Note: the PDK is modified. The flow below ran on ASAP7 with modified .lib files, in which the cells' delays, pin capacitances and power were randomly rescaled. The results are therefore not those of the original ASAP7. The other PDK files (.lef, .gds, wire RC) are unchanged.

`src/rtl/seg_scan4.sv`:
```
// Four-digit multiplexed seven-segment scanner with per-frame input snapshot and blank-interval anti-ghosting.
// Optional leading-zero blanking of the ans_h digit is enabled by defining SEG_LZB_EN.
module seg_scan4 #(
    parameter int unsigned DIV   = 50000,
    parameter int unsigned BLANK = 16
) (
    input  logic       clk,
    input  logic       rst,
    input  logic [3:0] num1_seg,
    input  logic [3:0] num2_seg,
    input  logic [3:0] ans_h,
    input  logic [3:0] ans_l,
    input  logic       load,
    output logic [3:0] an,
    output logic [6:0] seg,
    output logic       frame
);

    localparam int unsigned CW = (DIV > 1) ? $clog2(DIV) : 1;
    localparam logic [CW-1:0] LAST      = CW'(DIV - 1);
    localparam logic [CW-1:0] BLANK_END = CW'(BLANK);

    logic [CW-1:0] cnt;
    logic [1:0]    dig;
    logic [3:0]    s0, s1, s2, s3;

    logic          tick;
    logic          wrap;
    logic          blank;
    logic [3:0]    cur;
    logic [3:0]    an_drive;
    logic [3:0]    an_next;
    logic [6:0]    seg_next;

    function automatic logic [6:0] hex7(input logic [3:0] v);
        logic [6:0] r;
        case (v)
            4'h0:    r = 7'b1000000;
            4'h1:    r = 7'b1111001;
            4'h2:    r = 7'b0100100;
            4'h3:    r = 7'b0110000;
            4'h4:    r = 7'b0011001;
            4'h5:    r = 7'b0010010;
            4'h6:    r = 7'b0000010;
            4'h7:    r = 7'b1111000;
            4'h8:    r = 7'b0000000;
            4'h9:    r = 7'b0010000;
            4'hA:    r = 7'b0001000;
            4'hB:    r = 7'b0000011;
            4'hC:    r = 7'b1000110;
            4'hD:    r = 7'b0100001;
            4'hE:    r = 7'b0000110;
            default: r = 7'b0001110;
        endcase
        return r;
    endfunction

    always_comb begin
        tick = (cnt == LAST);
        wrap = tick && (dig == 2'd3);

        cur      = s0;
        an_drive = 4'b0111;
        case (dig)
            2'd0: begin cur = s0; an_drive = 4'b0111; end
            2'd1: begin cur = s1; an_drive = 4'b1011; end
            2'd2: begin cur = s2; an_drive = 4'b1101; end
            default: begin cur = s3; an_drive = 4'b1110; end
        endcase

        blank = (cnt < BLANK_END);
`ifdef SEG_LZB_EN
        // A zero high result nibble keeps its whole slot dark; slot timing is unaffected.
        if ((dig == 2'd2) && (s2 == 4'h0)) begin
            blank = 1'b1;
        end
`endif

        an_next  = blank ? '1 : an_drive;
        seg_next = blank ? '1 : hex7(cur);
    end

    always_ff @(posedge clk or posedge rst) begin
        if (rst) begin
            cnt <= '0;
            dig <= '0;
        end else begin
            cnt <= tick ? '0 : cnt + CW'(1);
            if (tick) begin
                dig <= dig + 2'd1;
            end
        end
    end

    // All four nibbles load together, only at the frame wrap, so a frame is never torn.
    always_ff @(posedge clk or posedge rst) begin
        if (rst) begin
            s0 <= '0;
            s1 <= '0;
            s2 <= '0;
            s3 <= '0;
        end else if (wrap && load) begin
            s0 <= num1_seg;
            s1 <= num2_seg;
            s2 <= ans_h;
            s3 <= ans_l;
        end
    end

    always_ff @(posedge clk or posedge rst) begin
        if (rst) begin
            an    <= '1;
            seg   <= '1;
            frame <= 1'b0;
        end else begin
            an    <= an_next;
            seg   <= seg_next;
            frame <= wrap;
        end
    end

endmodule

```
`config.mk`:
```
export PLATFORM = asap7
export DESIGN_NAME = seg_scan4
export DESIGN_NICKNAME = d
export VERILOG_FILES = /design/src/rtl/seg_scan4.sv
export SDC_FILE = /design/constraint.sdc
export NUM_CORES = 1
export LEC_CHECK = 0
export BUFFER_PORTS_ARGS = -buffer_cell BUFx2_ASAP7_75t_R
export CAP_MARGIN = 20
export CORE_MARGIN = 1.5
export CORE_UTILIZATION = 50
export CORNER = TC
export DETAILED_ROUTE_END_ITERATION = 10
export GPL_ROUTABILITY_DRIVEN = 0
export PLACE_DENSITY = 0.7
export SLEW_MARGIN = 20
export SYNTH_ARGS = -nofsm -noshare
export SYNTH_HDL_FRONTEND = slang
export SYNTH_SLANG_ARGS = --single-unit
export TC_NLDM_LIB_FILES = /design/modified/asap7sc7p5t_AO_RVT_TT_nldm_211120.lib /design/modified/asap7sc7p5t_INVBUF_RVT_TT_nldm_220122.lib /design/modified/asap7sc7p5t_OA_RVT_TT_nldm_211120.lib /design/modified/asap7sc7p5t_SIMPLE_RVT_TT_nldm_211120.lib /design/modified/asap7sc7p5t_SEQ_RVT_TT_nldm_220123.lib
export TNS_END_PERCENT = 20
```
`constraint.sdc`:
```
# times in ps, capacitances in fF
create_clock -name clk -period 610 [get_ports clk]
set_input_delay 30.5 -clock clk [delete_from_list [all_inputs] [get_ports clk]]
set_output_delay 30.5 -clock clk [all_outputs]
set_load 0.5 [all_outputs]
```
`asap7_excerpts/config.mk`:
```
# From asap7/config.mk (excerpt)
# A value set with ?= is a default, which the design's own settings replace.
export DONT_USE_CELLS          = *x1p*_ASAP7* *xp*_ASAP7*
export DONT_USE_CELLS          += SDF* ICG*
export PLACE_DENSITY ?= 0.60
export MIN_ROUTING_LAYER       ?= M2
export MIN_CLK_ROUTING_LAYER   ?= M4
export MAX_ROUTING_LAYER       ?= M7
```
`asap7_excerpts/tech.lef`:
```
# From asap7/lef/asap7_tech_1x_201209.lef (excerpt)
LAYER M1
  TYPE ROUTING ;
  DIRECTION VERTICAL ;
  PITCH 0.036 ;
  WIDTH 0.018 ;
END M1
LAYER M2
  TYPE ROUTING ;
  DIRECTION HORIZONTAL ;
  WIDTH 0.018 ;
  PITCH 0.045 0.036 ;
END M2
LAYER M3
  TYPE ROUTING ;
  DIRECTION VERTICAL ;
  PITCH 0.036 ;
  WIDTH 0.018 ;
END M3
LAYER M4
  TYPE ROUTING ;
  DIRECTION HORIZONTAL ;
  PITCH 0.048 ;
  WIDTH 0.024 ;
END M4
LAYER M5
  TYPE ROUTING ;
  DIRECTION VERTICAL ;
  PITCH 0.048 ;
  WIDTH 0.024 ;
END M5
LAYER M6
  TYPE ROUTING ;
  DIRECTION HORIZONTAL ;
  PITCH 0.064 ;
  WIDTH 0.032 ;
END M6
LAYER M7
  TYPE ROUTING ;
  DIRECTION VERTICAL ;
  PITCH 0.064 ;
  WIDTH 0.032 ;
  TYPE ROUTING ;
  DIRECTION VERTICAL ;
END M7
# From asap7/lef/asap7sc7p5t_28_R_1x_220121a.lef (excerpt)
SITE asap7sc7p5t
  CLASS CORE ;
  SIZE 0.054 BY 0.270 ;
END asap7sc7p5t
```
`asap7_excerpts/setRC.tcl`:
```
# From asap7/setRC.tcl (excerpt)
# kohm/um and fF/um, for estimates until the routed wires are extracted.
set_layer_rc -layer M2 -resistance 4.62311E-02 -capacitance 1.84542E-01
set_layer_rc -layer M3 -resistance 3.63251E-02 -capacitance 1.53955E-01
set_layer_rc -layer M4 -resistance 2.03083E-02 -capacitance 1.89434E-01
set_layer_rc -layer M5 -resistance 1.93005E-02 -capacitance 1.71593E-01
set_layer_rc -layer M6 -resistance 1.18619E-02 -capacitance 1.76146E-01
set_layer_rc -layer M7 -resistance 1.25311E-02 -capacitance 1.47030E-01
set_wire_rc -signal -resistance 3.23151E-02 -capacitance 1.73323E-01
set_wire_rc -clock -resistance 5.13971E-02 -capacitance 1.44549E-01
```
`asap7_excerpts/modified/cells.lib`:
```
/* modified .lib: these are not the original PDK's values */
/* An excerpt, not the whole library; the values are the modified ones that the flow read. Cells:
   for some kinds of gate, the type with the most total area after synthesis of run 1. It also
   covers part of the worst setup path after layout of run 1. Delay tables are given for some arcs
   of that path, cut to the rows and columns near its slews and loads. Where several tables fit an
   arc's edges, the slowest sets its delay; tables that set no delay on this path are left out.
   Further tables are examples, with their first few index points only. All files have the units and
   conditions of the first. Other cells, attributes and tables are omitted. */
/* /design/modified/asap7sc7p5t_AO_RVT_TT_nldm_211120.lib (modified) */
library (asap7sc7p5t_AO_RVT_TT_nldm_211120) {
  delay_model : table_lookup;
  capacitive_load_unit (1,ff);
  leakage_power_unit : "1pW";
  time_unit : "1ps";
  voltage_unit : "1V";
  nom_voltage : 0.7;
  lu_table_template (delay_template_7x7_x1) {
    variable_1 : input_net_transition;
    variable_2 : total_output_net_capacitance;
  }
  power_lut_template (power_template_7x7_x1) {
    variable_1 : input_transition_time;
    variable_2 : total_output_net_capacitance;
  }
  cell (AO211x2_ASAP7_75t_R) {
    area : 0.23328;
    leakage_power () {
      value : 204.664;
    }
    pin (Y) {
      direction : output;
      function : "(A1 * A2) + (B) + (C)";
      max_capacitance : 92.16;
      timing () {
        related_pin : "A1";
        timing_sense : positive_unate;
        timing_type : combinational;
        cell_rise (delay_template_7x7_x1) {
          index_1 ("5, 10");
          index_2 ("1.44, 2.88, 5.76");
          values ( \
            "39.3462, 45.0073, 54.6543", \
            "41.3428, 47.0371, 56.6867" \
          );
        }
      }
      internal_power () {
        related_pin : "C";
        when : "(!A1 * !A2 * !B)";
        rise_power (power_template_7x7_x1) {
          index_1 ("5, 10, 20");
          index_2 ("1.44, 2.88");
          values ( \
            "0.187734, 0.197688", \
            "0.178551, 0.188227", \
            "0.166258, 0.172929" \
          );
        }
      }
    }
    pin (A1) {
      direction : input;
      capacitance : 1.07654;
      rise_capacitance : 1.05877;
      fall_capacitance : 1.07654;
    }
    pin (A2) {
      direction : input;
      capacitance : 1.01434;
      rise_capacitance : 1.0053;
      fall_capacitance : 1.01434;
    }
    pin (B) {
      direction : input;
      capacitance : 0.975959;
      rise_capacitance : 0.959659;
      fall_capacitance : 0.975959;
    }
    pin (C) {
      direction : input;
      capacitance : 1.02324;
      rise_capacitance : 1.02324;
      fall_capacitance : 1.02107;
    }
  }
}
/* /design/modified/asap7sc7p5t_INVBUF_RVT_TT_nldm_220122.lib (modified) */
library (asap7sc7p5t_INVBUF_RVT_TT_nldm_211120) {
  lu_table_template (delay_template_7x7_x1) {
    variable_1 : input_net_transition;
    variable_2 : total_output_net_capacitance;
  }
  cell (BUFx2_ASAP7_75t_R) {
    area : 0.0729;
    pin (Y) {
      direction : output;
      function : "A";
      max_capacitance : 92.16;
      timing () {
        related_pin : "A";
        timing_sense : positive_unate;
        timing_type : combinational;
        cell_rise (delay_template_7x7_x1) {
          index_1 ("10, 20");
          index_2 ("1.44, 2.88");
          values ( \
            "27.8392, 32.6683", \
            "32.6453, 37.507" \
          );
        }
      }
    }
    pin (A) {
      direction : input;
      capacitance : 0.619764;
      rise_capacitance : 0.619764;
      fall_capacitance : 0.619707;
    }
  }
  cell (BUFx6f_ASAP7_75t_R) {
    area : 0.1458;
    leakage_power () {
      value : 687.577;
    }
    pin (Y) {
      direction : output;
      function : "A";
      max_capacitance : 184.32;
    }
    pin (A) {
      direction : input;
      capacitance : 1.39533;
      rise_capacitance : 1.39396;
      fall_capacitance : 1.39533;
    }
  }
  cell (INVx1_ASAP7_75t_R) {
    area : 0.04374;
    leakage_power () {
      value : 88.5047;
    }
    pin (Y) {
      direction : output;
      function : "!A";
      max_capacitance : 46.08;
      timing () {
        related_pin : "A";
        timing_sense : negative_unate;
        timing_type : combinational;
        cell_rise (delay_template_7x7_x1) {
          index_1 ("5, 10, 20");
          index_2 ("0.72, 1.44, 2.88");
          values ( \
            "7.39065, 10.5301, 16.6658", \
            "9.30832, 12.429, 18.5248", \
            "12.4047, 16.3374, 22.6461" \
          );
        }
      }
    }
    pin (A) {
      direction : input;
      capacitance : 0.725316;
      rise_capacitance : 0.725316;
      fall_capacitance : 0.724987;
    }
  }
}
/* /design/modified/asap7sc7p5t_OA_RVT_TT_nldm_211120.lib (modified) */
library (asap7sc7p5t_OA_RVT_TT_nldm_211120) {
  lu_table_template (delay_template_7x7_x1) {
    variable_1 : input_net_transition;
    variable_2 : total_output_net_capacitance;
  }
  cell (OA21x2_ASAP7_75t_R) {
    area : 0.10206;
    leakage_power () {
      value : 163.596;
    }
    pin (Y) {
      direction : output;
      function : "(A1 * B) + (A2 * B)";
      max_capacitance : 92.16;
      timing () {
        related_pin : "B";
        timing_sense : positive_unate;
        timing_type : combinational;
        when : "(A1 * !A2)";
        cell_rise (delay_template_7x7_x1) {
          index_1 ("20, 40, 80, 160");
          index_2 ("1.44, 2.88");
          values ( \
            "29.0173, 33.2379", \
            "33.6895, 37.9614", \
            "40.7016, 45.0898", \
            "50.4993, 55.0953" \
          );
        }
      }
    }
    pin (A1) {
      direction : input;
      capacitance : 0.732183;
      rise_capacitance : 0.722231;
      fall_capacitance : 0.732183;
    }
    pin (A2) {
      direction : input;
      capacitance : 0.772056;
      rise_capacitance : 0.77078;
      fall_capacitance : 0.772056;
    }
    pin (B) {
      direction : input;
      capacitance : 0.755903;
      rise_capacitance : 0.755903;
      fall_capacitance : 0.745947;
    }
  }
}
/* /design/modified/asap7sc7p5t_SIMPLE_RVT_TT_nldm_211120.lib (modified) */
library (asap7sc7p5t_SIMPLE_RVT_TT_nldm_211120) {
  lu_table_template (delay_template_7x7_x1) {
    variable_1 : input_net_transition;
    variable_2 : total_output_net_capacitance;
  }
  power_lut_template (power_template_7x7_x1) {
    variable_1 : input_transition_time;
    variable_2 : total_output_net_capacitance;
  }
  cell (AND2x2_ASAP7_75t_R) {
    area : 0.08748;
    leakage_power () {
      value : 139.301;
    }
    pin (Y) {
      direction : output;
      function : "(A * B)";
      max_capacitance : 92.16;
      timing () {
        related_pin : "A";
        timing_sense : positive_unate;
        timing_type : combinational;
        cell_rise (delay_template_7x7_x1) {
          index_1 ("5, 10, 20");
          index_2 ("1.44, 2.88");
          values ( \
            "25.5081, 30.2117", \
            "27.0981, 31.7876", \
            "30.1285, 34.81" \
          );
        }
      }
    }
    pin (A) {
      direction : input;
      capacitance : 0.526825;
      rise_capacitance : 0.526825;
      fall_capacitance : 0.512412;
    }
    pin (B) {
      direction : input;
      capacitance : 0.573691;
      rise_capacitance : 0.573367;
      fall_capacitance : 0.573691;
    }
  }
  cell (MAJx2_ASAP7_75t_R) {
    area : 0.13122;
    leakage_power () {
      value : 192.708;
    }
    pin (Y) {
      direction : output;
      function : "(A * B) + (A * C) + (B * C)";
      max_capacitance : 92.16;
      timing () {
        related_pin : "A";
        timing_sense : positive_unate;
        timing_type : combinational;
        cell_rise (delay_template_7x7_x1) {
          index_1 ("5, 10, 20");
          index_2 ("1.44, 2.88, 5.76");
          values ( \
            "28.7846, 33.8923, 42.5649", \
            "30.744, 35.8416, 44.5137", \
            "35.0406, 40.1182, 48.7893" \
          );
        }
      }
    }
    pin (A) {
      direction : input;
      capacitance : 0.627499;
      rise_capacitance : 0.627117;
      fall_capacitance : 0.627499;
    }
    pin (B) {
      direction : input;
      capacitance : 1.1841;
      rise_capacitance : 1.17471;
      fall_capacitance : 1.1841;
    }
    pin (C) {
      direction : input;
      capacitance : 1.00696;
      rise_capacitance : 1.00696;
      fall_capacitance : 1.00609;
    }
  }
  cell (NAND2x1_ASAP7_75t_R) {
    area : 0.08748;
    leakage_power () {
      value : 146.889;
    }
    pin (Y) {
      direction : output;
      function : "(!A) + (!B)";
      max_capacitance : 46.08;
      timing () {
        related_pin : "B";
        timing_sense : negative_unate;
        timing_type : combinational;
        cell_rise (delay_template_7x7_x1) {
          index_1 ("80, 160");
          index_2 ("0.72, 1.44, 2.88");
          values ( \
            "30.1909, 38.3706, 50.8575", \
            "41.8702, 52.8643, 70.028" \
          );
        }
      }
      internal_power () {
        related_pin : "B";
        rise_power (power_template_7x7_x1) {
          index_1 ("5, 10, 20");
          index_2 ("0.72, 1.44, 2.88");
          values ( \
            "0.263697, 0.274187, 0.282683", \
            "0.253323, 0.261542, 0.271048", \
            "0.243061, 0.249314, 0.258786" \
          );
        }
      }
    }
    pin (A) {
      direction : input;
      capacitance : 1.30704;
      rise_capacitance : 1.30704;
      fall_capacitance : 1.25924;
    }
    pin (B) {
      direction : input;
      capacitance : 1.30724;
      rise_capacitance : 1.30527;
      fall_capacitance : 1.30724;
    }
  }
  cell (NOR2x1_ASAP7_75t_R) {
    area : 0.08748;
    leakage_power () {
      value : 121.453;
    }
    pin (Y) {
      direction : output;
      function : "(!A * !B)";
      max_capacitance : 46.08;
      timing () {
        related_pin : "A";
        timing_sense : negative_unate;
        timing_type : combinational;
        cell_rise (delay_template_7x7_x1) {
          index_1 ("5, 10, 20");
          index_2 ("0.72, 1.44");
          values ( \
            "15.5735, 20.2814", \
            "18.0966, 22.8416", \
            "22.1024, 27.3824" \
          );
        }
      }
    }
    pin (A) {
      direction : input;
      capacitance : 1.09148;
      rise_capacitance : 1.05048;
      fall_capacitance : 1.09148;
    }
    pin (B) {
      direction : input;
      capacitance : 1.10873;
      rise_capacitance : 1.10873;
      fall_capacitance : 1.10603;
    }
  }
  cell (OR3x1_ASAP7_75t_R) {
    area : 0.08748;
    leakage_power () {
      value : 166.949;
    }
    pin (Y) {
      direction : output;
      function : "(A) + (B) + (C)";
      max_capacitance : 46.08;
    }
    pin (A) {
      direction : input;
      capacitance : 0.709811;
      rise_capacitance : 0.709811;
      fall_capacitance : 0.707294;
    }
    pin (B) {
      direction : input;
      capacitance : 0.663674;
      rise_capacitance : 0.650092;
      fall_capacitance : 0.663674;
    }
    pin (C) {
      direction : input;
      capacitance : 0.664018;
      rise_capacitance : 0.649168;
      fall_capacitance : 0.664018;
    }
  }
  cell (OR4x1_ASAP7_75t_R) {
    area : 0.10206;
    pin (Y) {
      direction : output;
      function : "(A) + (B) + (C) + (D)";
      max_capacitance : 46.08;
      timing () {
        related_pin : "A";
        timing_sense : positive_unate;
        timing_type : combinational;
        cell_fall (delay_template_7x7_x1) {
          index_1 ("80, 160");
          index_2 ("5.76, 11.52");
          values ( \
            "100.604, 128.514", \
            "118.963, 147.092" \
          );
        }
      }
    }
    pin (A) {
      direction : input;
      capacitance : 0.71541;
      rise_capacitance : 0.71541;
      fall_capacitance : 0.710998;
    }
    pin (B) {
      direction : input;
      capacitance : 0.662226;
      rise_capacitance : 0.649289;
      fall_capacitance : 0.662226;
    }
    pin (C) {
      direction : input;
      capacitance : 0.657332;
      rise_capacitance : 0.644435;
      fall_capacitance : 0.657332;
    }
    pin (D) {
      direction : input;
      capacitance : 0.680678;
      rise_capacitance : 0.66575;
      fall_capacitance : 0.680678;
    }
  }
  cell (TIEHIx1_ASAP7_75t_R) {
    area : 0.04374;
    leakage_power () {
      value : 1.70106;
    }
    pin (H) {
      direction : output;
      function : "1";
    }
  }
  cell (XOR2x2_ASAP7_75t_R) {
    area : 0.16038;
    leakage_power () {
      value : 413.98;
    }
    pin (Y) {
      direction : output;
      function : "(A * !B) + (!A * B)";
      max_capacitance : 92.16;
      timing () {
        related_pin : "A";
        timing_sense : positive_unate;
        timing_type : combinational;
        when : "!B";
        cell_rise (delay_template_7x7_x1) {
          index_1 ("5, 10");
          index_2 ("1.44, 2.88, 5.76");
          values ( \
            "35.8358, 41.9134, 52.3294", \
            "37.7125, 43.7859, 54.2018" \
          );
        }
      }
    }
    pin (A) {
      direction : input;
      capacitance : 1.06817;
      rise_capacitance : 0.973411;
      fall_capacitance : 1.06817;
    }
    pin (B) {
      direction : input;
      capacitance : 1.12756;
      rise_capacitance : 1.12756;
      fall_capacitance : 1.11863;
    }
  }
}
/* /design/modified/asap7sc7p5t_SEQ_RVT_TT_nldm_220123.lib (modified) */
library (asap7sc7p5t_SEQ_RVT_TT_nldm_220123) {
  lu_table_template (delay_template_7x7) {
    variable_1 : input_net_transition;
    variable_2 : total_output_net_capacitance;
  }
  power_lut_template (passive_power_template_7x1) {
    variable_1 : input_transition_time;
  }
  cell (DFFASRHQNx1_ASAP7_75t_R) {
    area : 0.37908;
    leakage_power () {
      value : 268.356;
    }
    pin (QN) {
      direction : output;
      function : "IQN";
      max_capacitance : 46.08;
      timing () {
        related_pin : "CLK";
        timing_sense : non_unate;
        timing_type : rising_edge;
        cell_fall (delay_template_7x7) {
          index_1 ("40, 80, 160");
          index_2 ("2.88, 5.76, 11.52");
          values ( \
            "123.979, 145.341, 179.743", \
            "137.05, 158.418, 192.826", \
            "154.873, 176.242, 210.621" \
          );
        }
      }
    }
    pin (CLK) {
      direction : input;
      capacitance : 0.583253;
      rise_capacitance : 0.583253;
      fall_capacitance : 0.580981;
      internal_power () {
        when : "(!D * !RESETN * !SETN * !QN)";
        rise_power (passive_power_template_7x1) {
          index_1 ("5, 10");
          values ( \
            "0.341778, 0.338058" \
          );
        }
      }
    }
    pin (D) {
      direction : input;
      capacitance : 0.707716;
      rise_capacitance : 0.707716;
      fall_capacitance : 0.704031;
    }
    pin (RESETN) {
      direction : input;
      capacitance : 0.932135;
      rise_capacitance : 0.932135;
      fall_capacitance : 0.929028;
    }
    pin (SETN) {
      direction : input;
      capacitance : 1.36011;
      rise_capacitance : 1.35732;
      fall_capacitance : 1.36011;
    }
    ff (IQN,IQNN) {
      clear : "!SETN";
      clocked_on : "CLK";
      next_state : "!D";
      preset : "!RESETN";
    }
  }
}
```
The following results are with the modified .lib, not the original.
== Yosys cells after proc, flatten, opt, wreduce, memory -nomap -nowiden ==
Memories as Yosys holds them, arrays and structs flattened.
Cells that the tools add are included.
W data, S select, Z words.

* Equal/unequal tests: 4
* Mux-type cells: 5
* $add $sub $neg: 2
* Reduce and logical (&&, ||, !) cells: 3
* Magnitude comparators: 1

{| class="wikitable"
|+ Operators with widths
! operator !! number
|-
| $pmux W4 S3 || 2
|-
| $add A16 B1 Y16 const B || 1
|-
| $eq A16 B16 Y1 const B || 1
|-
| $lt A16 B5 Y1 const B || 1
|-
| $mux W16 || 1
|-
| $mux W7 || 1
|-
| $eq A2 B2 Y1 const B || 2
|-
| $mux W4 || 1
|-
| $add A2 B1 Y2 const B || 1
|-
| $eq A2 B1 Y1 const B || 1
|-
| $logic_and A1 B1 Y1 || 2
|-
| $logic_not A2 Y1 || 1
|}

* Memory bits (read-only): 112
* Flip-flop bits (word level): 46
* Memories kept: 1
* Output and inout port bits: 12
* Logic and storage cells: 25
* Input bits: 19

{| class="wikitable"
|+ Memory list
! memory !! words !! bits a word !! rd ports !! clocked after memory_dff !! wr ports !! RTL line !! RTL
|-
| (no name shown) || 16 || 7 || 1 || 0 || 0 || 37 || <nowiki>case (v)</nowiki>
|}

== Longest topological paths before layout ==
Gate-level depths: netlist of run 1.
An unclocked memory read counts as a cell.

* Depth in word-level cells: 4
* Depth in mapped cells: 8

== Least setup slack after synthesis of run 1 ==
No wires, ideal clock.

* Path type: reg-to-reg
* Start: reg cnt[0]
* End: reg cnt[15]
* Stages on the path, launching flop included: 7
* Required time: 574.4 ps
* Slack: 137.2 ps
* Period minus slack after synthesis: 472.8 ps
* Data arrival time: 437.2 ps
* Path through: DFFASRHQNx1 OR4x1 BUFx3 OR3x2 OR3x1 XOR2x2 AND2x2

* Word-level cells in the longest chain between the ends: 2
* Elaborated cells on any way between the ends: 3
* Classes of those cells: add/sub: 1; eq/ne: 1; mux: 1

{| class="wikitable"
|+ RTL lines
! what !! RTL line !! RTL
|-
| start, declared || 23 || <nowiki>logic [CW-1:0] cnt;</nowiki>
|-
| start signal, assigned || 88 || <nowiki>cnt <= tick ? '0 : cnt + CW'(1);</nowiki>
|-
| $add A16 B1 Y16 / $eq A16 B16 Y1 (equally long branches) || 88, 59 ||
|-
| $mux W16 * || 88 ||
|}

Mark *: on every way between the ends. The rest lies on a longest branch, timed or not.
A chain may end at the register's enable or synchronous reset.

== Worst setup path after layout of run 1 ==
* Start: reg cnt[0]
* End: reg s2[2]

* Word-level cells in the longest chain between the ends: 3

{| class="wikitable"
|+ RTL lines
! what !! RTL line !! RTL
|-
| $eq A16 B16 Y1 || 59 || <nowiki>tick = (cnt == LAST);</nowiki>
|-
| $logic_and A1 B1 Y1 || 60 || <nowiki>wrap = tick && (dig == 2'd3);</nowiki>
|-
| $logic_and A1 B1 Y1 || 102 || <nowiki>end else if (wrap && load) begin</nowiki>
|-
| end signal, assigned || 105 || <nowiki>s2 <= ans_h;</nowiki>
|-
| end, declared || 25 || <nowiki>logic [3:0] s0, s1, s2, s3;</nowiki>
|}

Every way passes these cells.

== Use of the excerpt's cells after synthesis of run 1 ==
{| class="wikitable"
|+ Instances and area
! library cell !! number !! total area (um^2)
|-
| DFFASRHQNx1 || 46 || 17.438
|-
| NAND2x1 || 21 || 1.837
|-
| AO211x2 || 7 || 1.633
|-
| OA21x2 || 16 || 1.633
|-
| XOR2x2 || 9 || 1.443
|-
| AND2x2 || 12 || 1.050
|-
| OR3x1 || 12 || 1.050
|-
| INVx1 || 19 || 0.831
|-
| BUFx6f || 3 || 0.437
|-
| OR4x1 || 4 || 0.408
|-
| NOR2x1 || 4 || 0.350
|-
| BUFx2 || 2 || 0.146
|-
| MAJx2 || 1 || 0.131
|-
| TIEHIx1 || 1 || 0.044
|-
| types not in the excerpt (28) || 61 || 7.625
|-
| all cells || 218 || 36.056
|}

== Cell delays on the worst setup path of the routed design of run 1 ==
Loads are pin plus wire capacitance. Wire resistance can move a delay away from a plain table lookup.

* Path type: reg-to-reg
* Clock arrival at the launching flip-flop: 89.4 ps

{| class="wikitable"
|+ Arcs
! library cell !! timing arc !! edge in and out !! input wire delay (ps) !! input slew (ps) !! fanout !! load (fF) !! arc delay (ps)
|-
| DFFASRHQNx1 || CLK -> QN || rise -> fall || 0.0 || 64.6 || 5 || 5.13 || 148.4
|-
| OR4x1 || A -> Y || fall -> fall || 0.5 || 87.3 || 8 || 7.27 || 109.2
|-
| OR4x1 || D -> Y || fall -> fall || 0.8 || 85.5 || 1 || 0.77 || 68.0
|-
| BUFx3 || A -> Y || fall -> fall || 0.1 || 21.1 || 32 || 37.22 || 83.3
|-
| NAND2x1 || B -> Y || fall -> rise || 15.9 || 151.8 || 1 || 1.07 || 45.8
|-
| OA21x2 || B -> Y || rise -> rise || 0.1 || 49.7 || 1 || 0.64 || 33.0
|-
| BUFx2 || A -> Y || rise -> rise || 0.0 || 16.3 || 1 || 0.89 || 29.0
|}

* Data arrival time: 623.6 ps
* Required time: 678.0 ps
* Slack: 54.4 ps

The following results are with the modified .lib, not the original.
==> results of run 1 <==
[synthesized netlist by cell type, types with 2 or more instances]
cell type                 n
OA211x2_ASAP7_75t_R       3
XOR2x2_ASAP7_75t_R        9
OR2x2_ASAP7_75t_R         2
AO21x1_ASAP7_75t_R        5
BUFx4f_ASAP7_75t_R        2
AOI211x1_ASAP7_75t_R      5
BUFx6f_ASAP7_75t_R        3
OAI21x1_ASAP7_75t_R       4
AND2x2_ASAP7_75t_R       12
OR5x1_ASAP7_75t_R         2
DFFASRHQNx1_ASAP7_75t_R  46
OA21x2_ASAP7_75t_R       16
AND4x1_ASAP7_75t_R        3
AND4x2_ASAP7_75t_R        3
XNOR2x2_ASAP7_75t_R       3
AO211x2_ASAP7_75t_R       7
AOI22x1_ASAP7_75t_R       2
BUFx3_ASAP7_75t_R         3
AND5x1_ASAP7_75t_R        2
NAND2x1_ASAP7_75t_R      21
AND2x4_ASAP7_75t_R        2
OR4x1_ASAP7_75t_R         4
AND3x1_ASAP7_75t_R        3
INVx1_ASAP7_75t_R        19
NOR2x1_ASAP7_75t_R        4
BUFx2_ASAP7_75t_R         2
OR3x1_ASAP7_75t_R        12
AO221x1_ASAP7_75t_R       5
[state kept, by name (all words and copies together) (netlist names), 2 cells and up]
signal,flops
an,4
cnt,16
dig,2
s0,4
s1,4
s2,4
s3,4
seg,7
[worst max path at each step]
stage / slack, ps / cells after the start / end
floorplan: 137 / 6 / cnt[15]
finish: 54 / 6 / s2[2]
detailed placement: 101 / 5 / s2[0]
global route: 39 / 6 / s2[2]
CTS: 65 / 6 / s1[3]
global placement: 109 / 5 / s0[0]
[area by class of cell]
class	instances	area (um^2)	share of cell area, %
sequential	46	17.4	38.5
multi-input combinational	139	16.3	35.9
timing repair buffer	86	6.33	14.0
tie	46	2.01	4.44
tap	62	1.81	3.99
inverter	21	0.991	2.19
clock buffer	7	0.510	1.13
[cell families after synthesis]
group	after synthesis	share of synthesized area [%]
AOI/OAI and AO/OA	50	19.0
adders and majority gates	1	0.364
xor gates and xnor gates	12	5.34
buffers and inverters	32	6.43
DFF	46	48.4
and+or+nand+nor	76	20.3
other	1	0.121
[per-layer routing]
| metal | GRT usage [%] | vias to the layer above | share of wire [%] |
|---|---|---|---|
| M7 | 0 | - | 0 |
| M6 | 0 | 0 | 0 |
| M5 | 1.76 | 0 | 2.5 |
| M4 | 1.67 | 11 | 8.6 |
| M3 | 10.7 | 118 | 49 |
| M2 | 13.0 | 1356 | 40 |
| M1 | - | 965 | - |
[what timing repair did]
action	in CTS	in global routing
endpoints found under the setup margin	0	0
setup buffers	0	0
resized for setup	0	0
endpoints found under the hold margin	31	0
hold buffers	52	0
[where the power goes]
group          switching, mW  internal [mW]  total (mW)
Clock                 0.0311         0.0131      0.0442
Sequential           0.00232         0.0856      0.0879
Combinational         0.0127         0.0170      0.0297
[worst max-delay path: stages, from the launching register on]
cell	delay [ps]
DFFASRHQNx1_ASAP7_75t_R	148
OR4x1_ASAP7_75t_R	109
OR4x1_ASAP7_75t_R	68
BUFx3_ASAP7_75t_R	83
NAND2x1_ASAP7_75t_R	46
OA21x2_ASAP7_75t_R	33
BUFx2_ASAP7_75t_R	29
==> out/qor.txt, run 1 <==
STATUS
--------------------------------------------------------------------------------
Status                                                                 completed

SYNTHESIS
--------------------------------------------------------------------------------
Post-synthesis async set-or-reset flop share                                100%
Post-synth cell types                                                         42
Count of state elements after synthesis                                       46
Area contributors post-synth                                        DFFASRHQNx1_ASAP7_75t_R 48%, NAND2x1_ASAP7_75t_R 5.1%, AO211x2_ASAP7_75t_R 4.5%
Most area-hungry cell type in the Yosys netlist                     DFFASRHQNx1_ASAP7_75t_R
Dominant synthesized flop cell                                      DFFASRHQNx1_ASAP7_75t_R
Share of synthesized area occupied by flip-flops and latches               48.4%
Fraction of synthesized cell area taken by the top area cell type          48.4%
Synthesized area                                                       36.1 um^2
Number of instances in the synthesized netlist                               218
Synth Area per Inst                                                   0.165 um^2
Number of warning messages in the yosys log                                    1

GLOBAL ROUTE
--------------------------------------------------------------------------------
Largest net degree at the start of global routing                             33
GRT Overall Usage                                                          5.55%
Vias in the first global route                                             2,235
Global-route wire length before repair                                   1000 um
Total congestion overflow after global routing                                 0

SETUP PATH
--------------------------------------------------------------------------------
Setup Crit Path Kind                                                     reg2reg
Crit path required time                                                   678 ps
Startpoint of the worst register-to-register path                         cnt[0]
Maximum net fanout on the critical path                                       32
Setup slack of the worst register-to-register path                         54 ps
Cells on worst reg2reg path                                                    6
Critical path endpoint category                                        flip-flop
Arrival time of data at the critical path endpoint                        624 ps
Start point of the critical path                                          cnt[0]
Type of origin of the critical path                                    flip-flop
Endpoint of the worst-slack reg-to-reg timing path                         s2[2]

PLACED DESIGN
--------------------------------------------------------------------------------
Number of placed cells counting well taps                                    348
Number of input and output port buffers inserted                              30
Post-placement worst setup slack                                          101 ps
Area after DPL                                                         41.0 um^2
Detailed Place HPWL                                                       419 um

STA
--------------------------------------------------------------------------------
Max Freq                                                                1800 MHz
Final period demand of the worst path                                     556 ps
Final worst slack                                                        54.4 ps
Unrepaired setup endpoints after global routing                               no
Hold Vio Cnt, Final                                                            0
Relative slew slack                                                        41.2%
Smallest hold slack                                                      26.1 ps
Worst clock skew on the final layout                                     11.0 ps
Final cycle utilization of the critical path                               91.1%
Measured slew at the worst slew-check pin                                 188 ps
Number of max-slew violations in the final report                              0
Count of final setup violators                                                 0
Aggregate negative setup slack                                              0 ps

CLOCK NETWORK
--------------------------------------------------------------------------------
Clock Latency Late Sink                                                    91 ps
Clk sink count                                                                46
Root buffer cell                                                    BUFx2_ASAP7_75t_R
CTS H-tree depth                                                               2
Worst-case clock buffer depth                                                  2
CTS Buf Count                                                                  5
TritonCTS clock tree                                                       built
CTS clk-pin slew, worst paths                                              65 ps

JOB
--------------------------------------------------------------------------------
Max Cap Violations                                                             0

DETAILED ROUTING
--------------------------------------------------------------------------------
M3 Routed Length                                                          291 um
Detailed-route wire length per cell                                      1.46 um
DRC                                                                            0
Number of iterations in the first detailed-routing pass                        4
Violation count after the first detailed-route iteration                      81
Post-route antenna net violation count                                         0
Detailed-routing wirelength on M2                                         236 um
M4 routed wirelength                                                       51 um
Detailed-route vias per instance                                            6.02
Count of vias placed by the detailed router                                2,450
Final wirelength                                                          594 um

FINAL LAYOUT
--------------------------------------------------------------------------------
Fin nets                                                                     364
Number of diodes                                                               0
Final standard cell count with taps included and fillers excluded            407
Layout filler cell count                                                     396
Area growth from synthesis to final layout                                 25.8%
Most common library cell in the layout ignoring fill and taps       BUFx2_ASAP7_75t_R
Post-layout utilization of the core                                        63.9%
Highest-count cells in the layout ignoring fill and taps            89 x BUFx2_ASAP7_75t_R, 46 x DFFASRHQNx1_ASAP7_75t_R, 46 x TIEHIx1_ASAP7_75t_R, 21 x NAND2x1_ASAP7_75t_R, 18 x INVx1_ASAP7_75t_R
Final Instance Area                                                    45.3 um^2
Share of post-route cells with drive strength above 1                      46.7%

FLOORPLAN
--------------------------------------------------------------------------------
Rows                                                                          31
Die width                                                                11.5 um
Top-level port count                                                          31
Initial standard-cell utilization of the core                              50.8%
Die area                                                                132 um^2
Height of the die                                                        11.5 um
Core Footprint                                                         71.0 um^2

POWER AND IR DROP
--------------------------------------------------------------------------------
Post-layout total power                                                   162 uW
Worst IR Drop VDD                                                      0.00101 V
Total power per unit cell area                                      3570 nW/um^2
Leakage power of the design                                              41.9 nW

WORST HOLD PATH
--------------------------------------------------------------------------------
Type of the tightest min-delay check                                    in2async

(Power assumes the default switching activity.)
==> run 2, diff against run 1 <==
Settings changed: GPL_TIMING_DRIVEN set to 0, PLACE_DENSITY 0.7 to 0.73.
Clock period 610 ps to 485 ps, I/O delays scaled along.
The following results are with the modified .lib, not the original.
==> run 2 against run 1 <==
Compared with the run above:
- first-iteration DRC count fell by 47%
- sequential power grew 26%
- core utilization up 4.1 points
- hold slack lost 15 ps
- worst setup slack got worse by 45 ps
- critical endpoint is now s3[3]
- largest cell class unchanged
==> out/qor.txt, run 2 (same netlist as run 1, synthesis figures left out) <==
STATUS
------------------------------------------------------------------------------------
Status                                                                     completed

FINAL LAYOUT
------------------------------------------------------------------------------------
Area growth from synthesis to final layout                                     33.9%
Fin nets                                                                         389
Final Instance Area                                                        48.3 um^2
Register area                                                              17.4 um^2
Multi-input combinational cell area                                        16.3 um^2
Most common library cell in the layout ignoring fill and taps           BUFx2_ASAP7_75t_R
Highest-count cells in the layout ignoring fill and taps                91 x BUFx2_ASAP7_75t_R, 46 x DFFASRHQNx1_ASAP7_75t_R, 46 x TIEHIx1_ASAP7_75t_R, 21 x NAND2x1_ASAP7_75t_R
Post-layout utilization of the core                                            68.0%
Largest registers                                                       cnt (16), seg (7)
Max reg flops                                                                     16
Share of post-route cells with drive strength above 1                          50.4%
Number of diodes                                                                   0
Biggest register                                                                 cnt
Layout filler cell count                                                         362

WORST HOLD PATH
------------------------------------------------------------------------------------
Type of the tightest min-delay check                                        in2async

SETUP PATH
------------------------------------------------------------------------------------
Arrival time of data at the critical path endpoint                            545 ps
Critical path endpoint category                                            flip-flop
Cell with the largest stage delay on the worst path                     DFFASRHQNx1_ASAP7_75t_R
Crit path required time                                                       555 ps
CP max stage delay                                                            148 ps
Setup Crit Path Kind                                                         reg2reg
Maximum net fanout on the critical path                                           10
Chain of cells forming the critical path                                OR5x1 -> OR4x1 -> BUFx3 -> BUFx4f -> NAND2x1 -> OA21x2
Count of buffering cells on the critical path with inverters included              2
Type of origin of the critical path                                        flip-flop
Kind of cell adding the most delay to the critical path                 simple AND/OR/NAND/NOR gates

STA
------------------------------------------------------------------------------------
Measured slew at the worst slew-check pin                                     101 ps
Aggregate negative setup slack                                                  0 ps
Worst clock skew on the final layout                                         12.9 ps
Count of final setup violators                                                     0
Final cycle utilization of the critical path                                   98.1%
Final period demand of the worst path                                         476 ps
Number of max-slew violations in the final report                                  0
Max Freq                                                                    2100 MHz
Relative slew slack                                                            68.5%
Hold Vio Cnt, Final                                                                0

DETAILED ROUTING
------------------------------------------------------------------------------------
Count of vias placed by the detailed router                                    2,521
M3 Routed Length                                                              317 um
Detailed-route wire length per cell                                          1.44 um
Detailed-routing wirelength on M2                                             244 um
DRC                                                                                0
Post-route antenna net violation count                                             0
Number of iterations in the first detailed-routing pass                            3
Final wirelength                                                              623 um
M4 routed wirelength                                                           45 um
Violation count after the first detailed-route iteration                          43
Detailed-route vias per instance                                                5.82

FLOORPLAN
------------------------------------------------------------------------------------
Die area                                                                    132 um^2
Rows                                                                              31
Height of the die                                                            11.5 um
Top-level port count                                                              31
Initial standard-cell utilization of the core                                  50.8%
Die width                                                                    11.5 um
Core Footprint                                                             71.0 um^2

GLOBAL ROUTE
------------------------------------------------------------------------------------
Largest net degree at the start of global routing                                 16
Vias in the first global route                                                 2,359
Total congestion overflow after global routing                                     0
Global-route wire length before repair                                       1060 um
GRT Overall Usage                                                              5.85%

PLACED DESIGN
------------------------------------------------------------------------------------
Area after DPL                                                             42.6 um^2
Detailed Place HPWL                                                           434 um
Number of input and output port buffers inserted                                  30

CLOCK NETWORK
------------------------------------------------------------------------------------
Clk sink count                                                                    46
Root buffer cell                                                        BUFx2_ASAP7_75t_R
Worst-case clock buffer depth                                                      2
CTS clk-pin slew, worst paths                                                  72 ps
CTS H-tree depth                                                                   2
CTS Buf Count                                                                      5
TritonCTS clock tree                                                           built
Clock Latency Late Sink                                                        93 ps
Number of gates resized after CTS                                                  0

POWER AND IR DROP
------------------------------------------------------------------------------------
Leakage power of the design                                                  52.8 nW
Post-layout total power                                                       208 uW
Switching power of the nets                                                  60.2 uW
Sequential power share                                                         53.1%
Cell internal power dissipation                                               148 uW
Switching Share                                                                28.9%
Worst IR Drop VDD                                                          0.00127 V
Combinational Power Share                                                      18.8%
Portion of total power attributed to the clock network                         28.1%
Total power per unit cell area                                          4310 nW/um^2

JOB
------------------------------------------------------------------------------------
Max Cap Violations                                                                 0

## run 2: cell count changes in the layout (fill, tap and decap cells not counted), sizes merged
cell  delta
INV      +1
BUF     +25
## run 2: through the flow
| stage | worst slack, ps | std cells | hold slack (ps) |
|---|---|---|---|
| 2_1_floorplan | 12.2 | 263 | 32.9 |
| 3_3_place_gp | -6.05 | 355 | 58.1 |
| 3_5_place_dp | -8.38 | 358 | 32.7 |
| 4_1_cts | 1.65 | 420 | 10.2 |
| 5_1_grt | -0.225 | 433 | 7.36 |
| 6_report | 9.37 | 433 | 11.0 |
## run 2: per-layer routing
layer  up-vias  global-route usage [%]  part of all wire [%]
M7           -                       0                     0
M6           0                       0                     0
M5           0                    1.79                   2.4
M4          11                    1.79                   7.2
M3         128                    12.2                    51
M2        1366                    12.7                    39
M1        1016                       -                     -
## run 2: worst register-to-register path: cells and delay by family, from the launching register on
| kind | cells | stage delay [ps] |
|---|---|---|
| DFF | 1 | 148 |
| AOI/OAI and AO/OA | 1 | 31 |
| and+or+nand+nor | 3 | 185 |
| buffers and inverters | 2 | 91 |
## run 2: cell type report
class / count / area share [%]
Timing Repair Buffer: 100 / 16.2
Clock inverter: 1 / 0.151
Multi-Input combinational cell: 139 / 33.7
Buffer: 11 / 2.78
Clock buffer: 7 / 1.06
Tie cell: 46 / 4.17
Inverter: 21 / 2.05
Sequential cell: 46 / 36.1
Tap cell: 62 / 3.75
## run 2: worst paths after layout
path	slack (ps)	startpoint	endpoint	cells after the start
min in group clk	15	ans_h[2]	s2[2]	5
worst min register to register	107	s0[3]	s0[3]	2
worst max register to register	9	cnt[8]	s3[3]	6
worst max-delay path	9	cnt[8]	s3[3]	6
worst min-delay path	11	rst	frame	6
max in group asynchronous	348	rst	seg[0]	7
## run 2: timing repair
| item | CTS | global route |
|---|---|---|
| setup buffers | 2 | 13 |
| hold endpoints to repair | 36 | 0 |
| hold buffers | 52 | 0 |
| pin swaps | 0 | 1 |
| endpoints found under the setup margin | 13 | 15 |
## run 2: power groups by stage
stage	clock network, mW	logic [mW]	registers (mW)
5_1_grt	0.0619	0.0409	0.111
3_3_place_gp	0	0.0293	0.115
2_1_floorplan	0	0.0233	0.114
3_5_place_dp	0	0.0310	0.114
6_report	0.0584	0.0391	0.111
4_1_cts	0.0594	0.0388	0.111
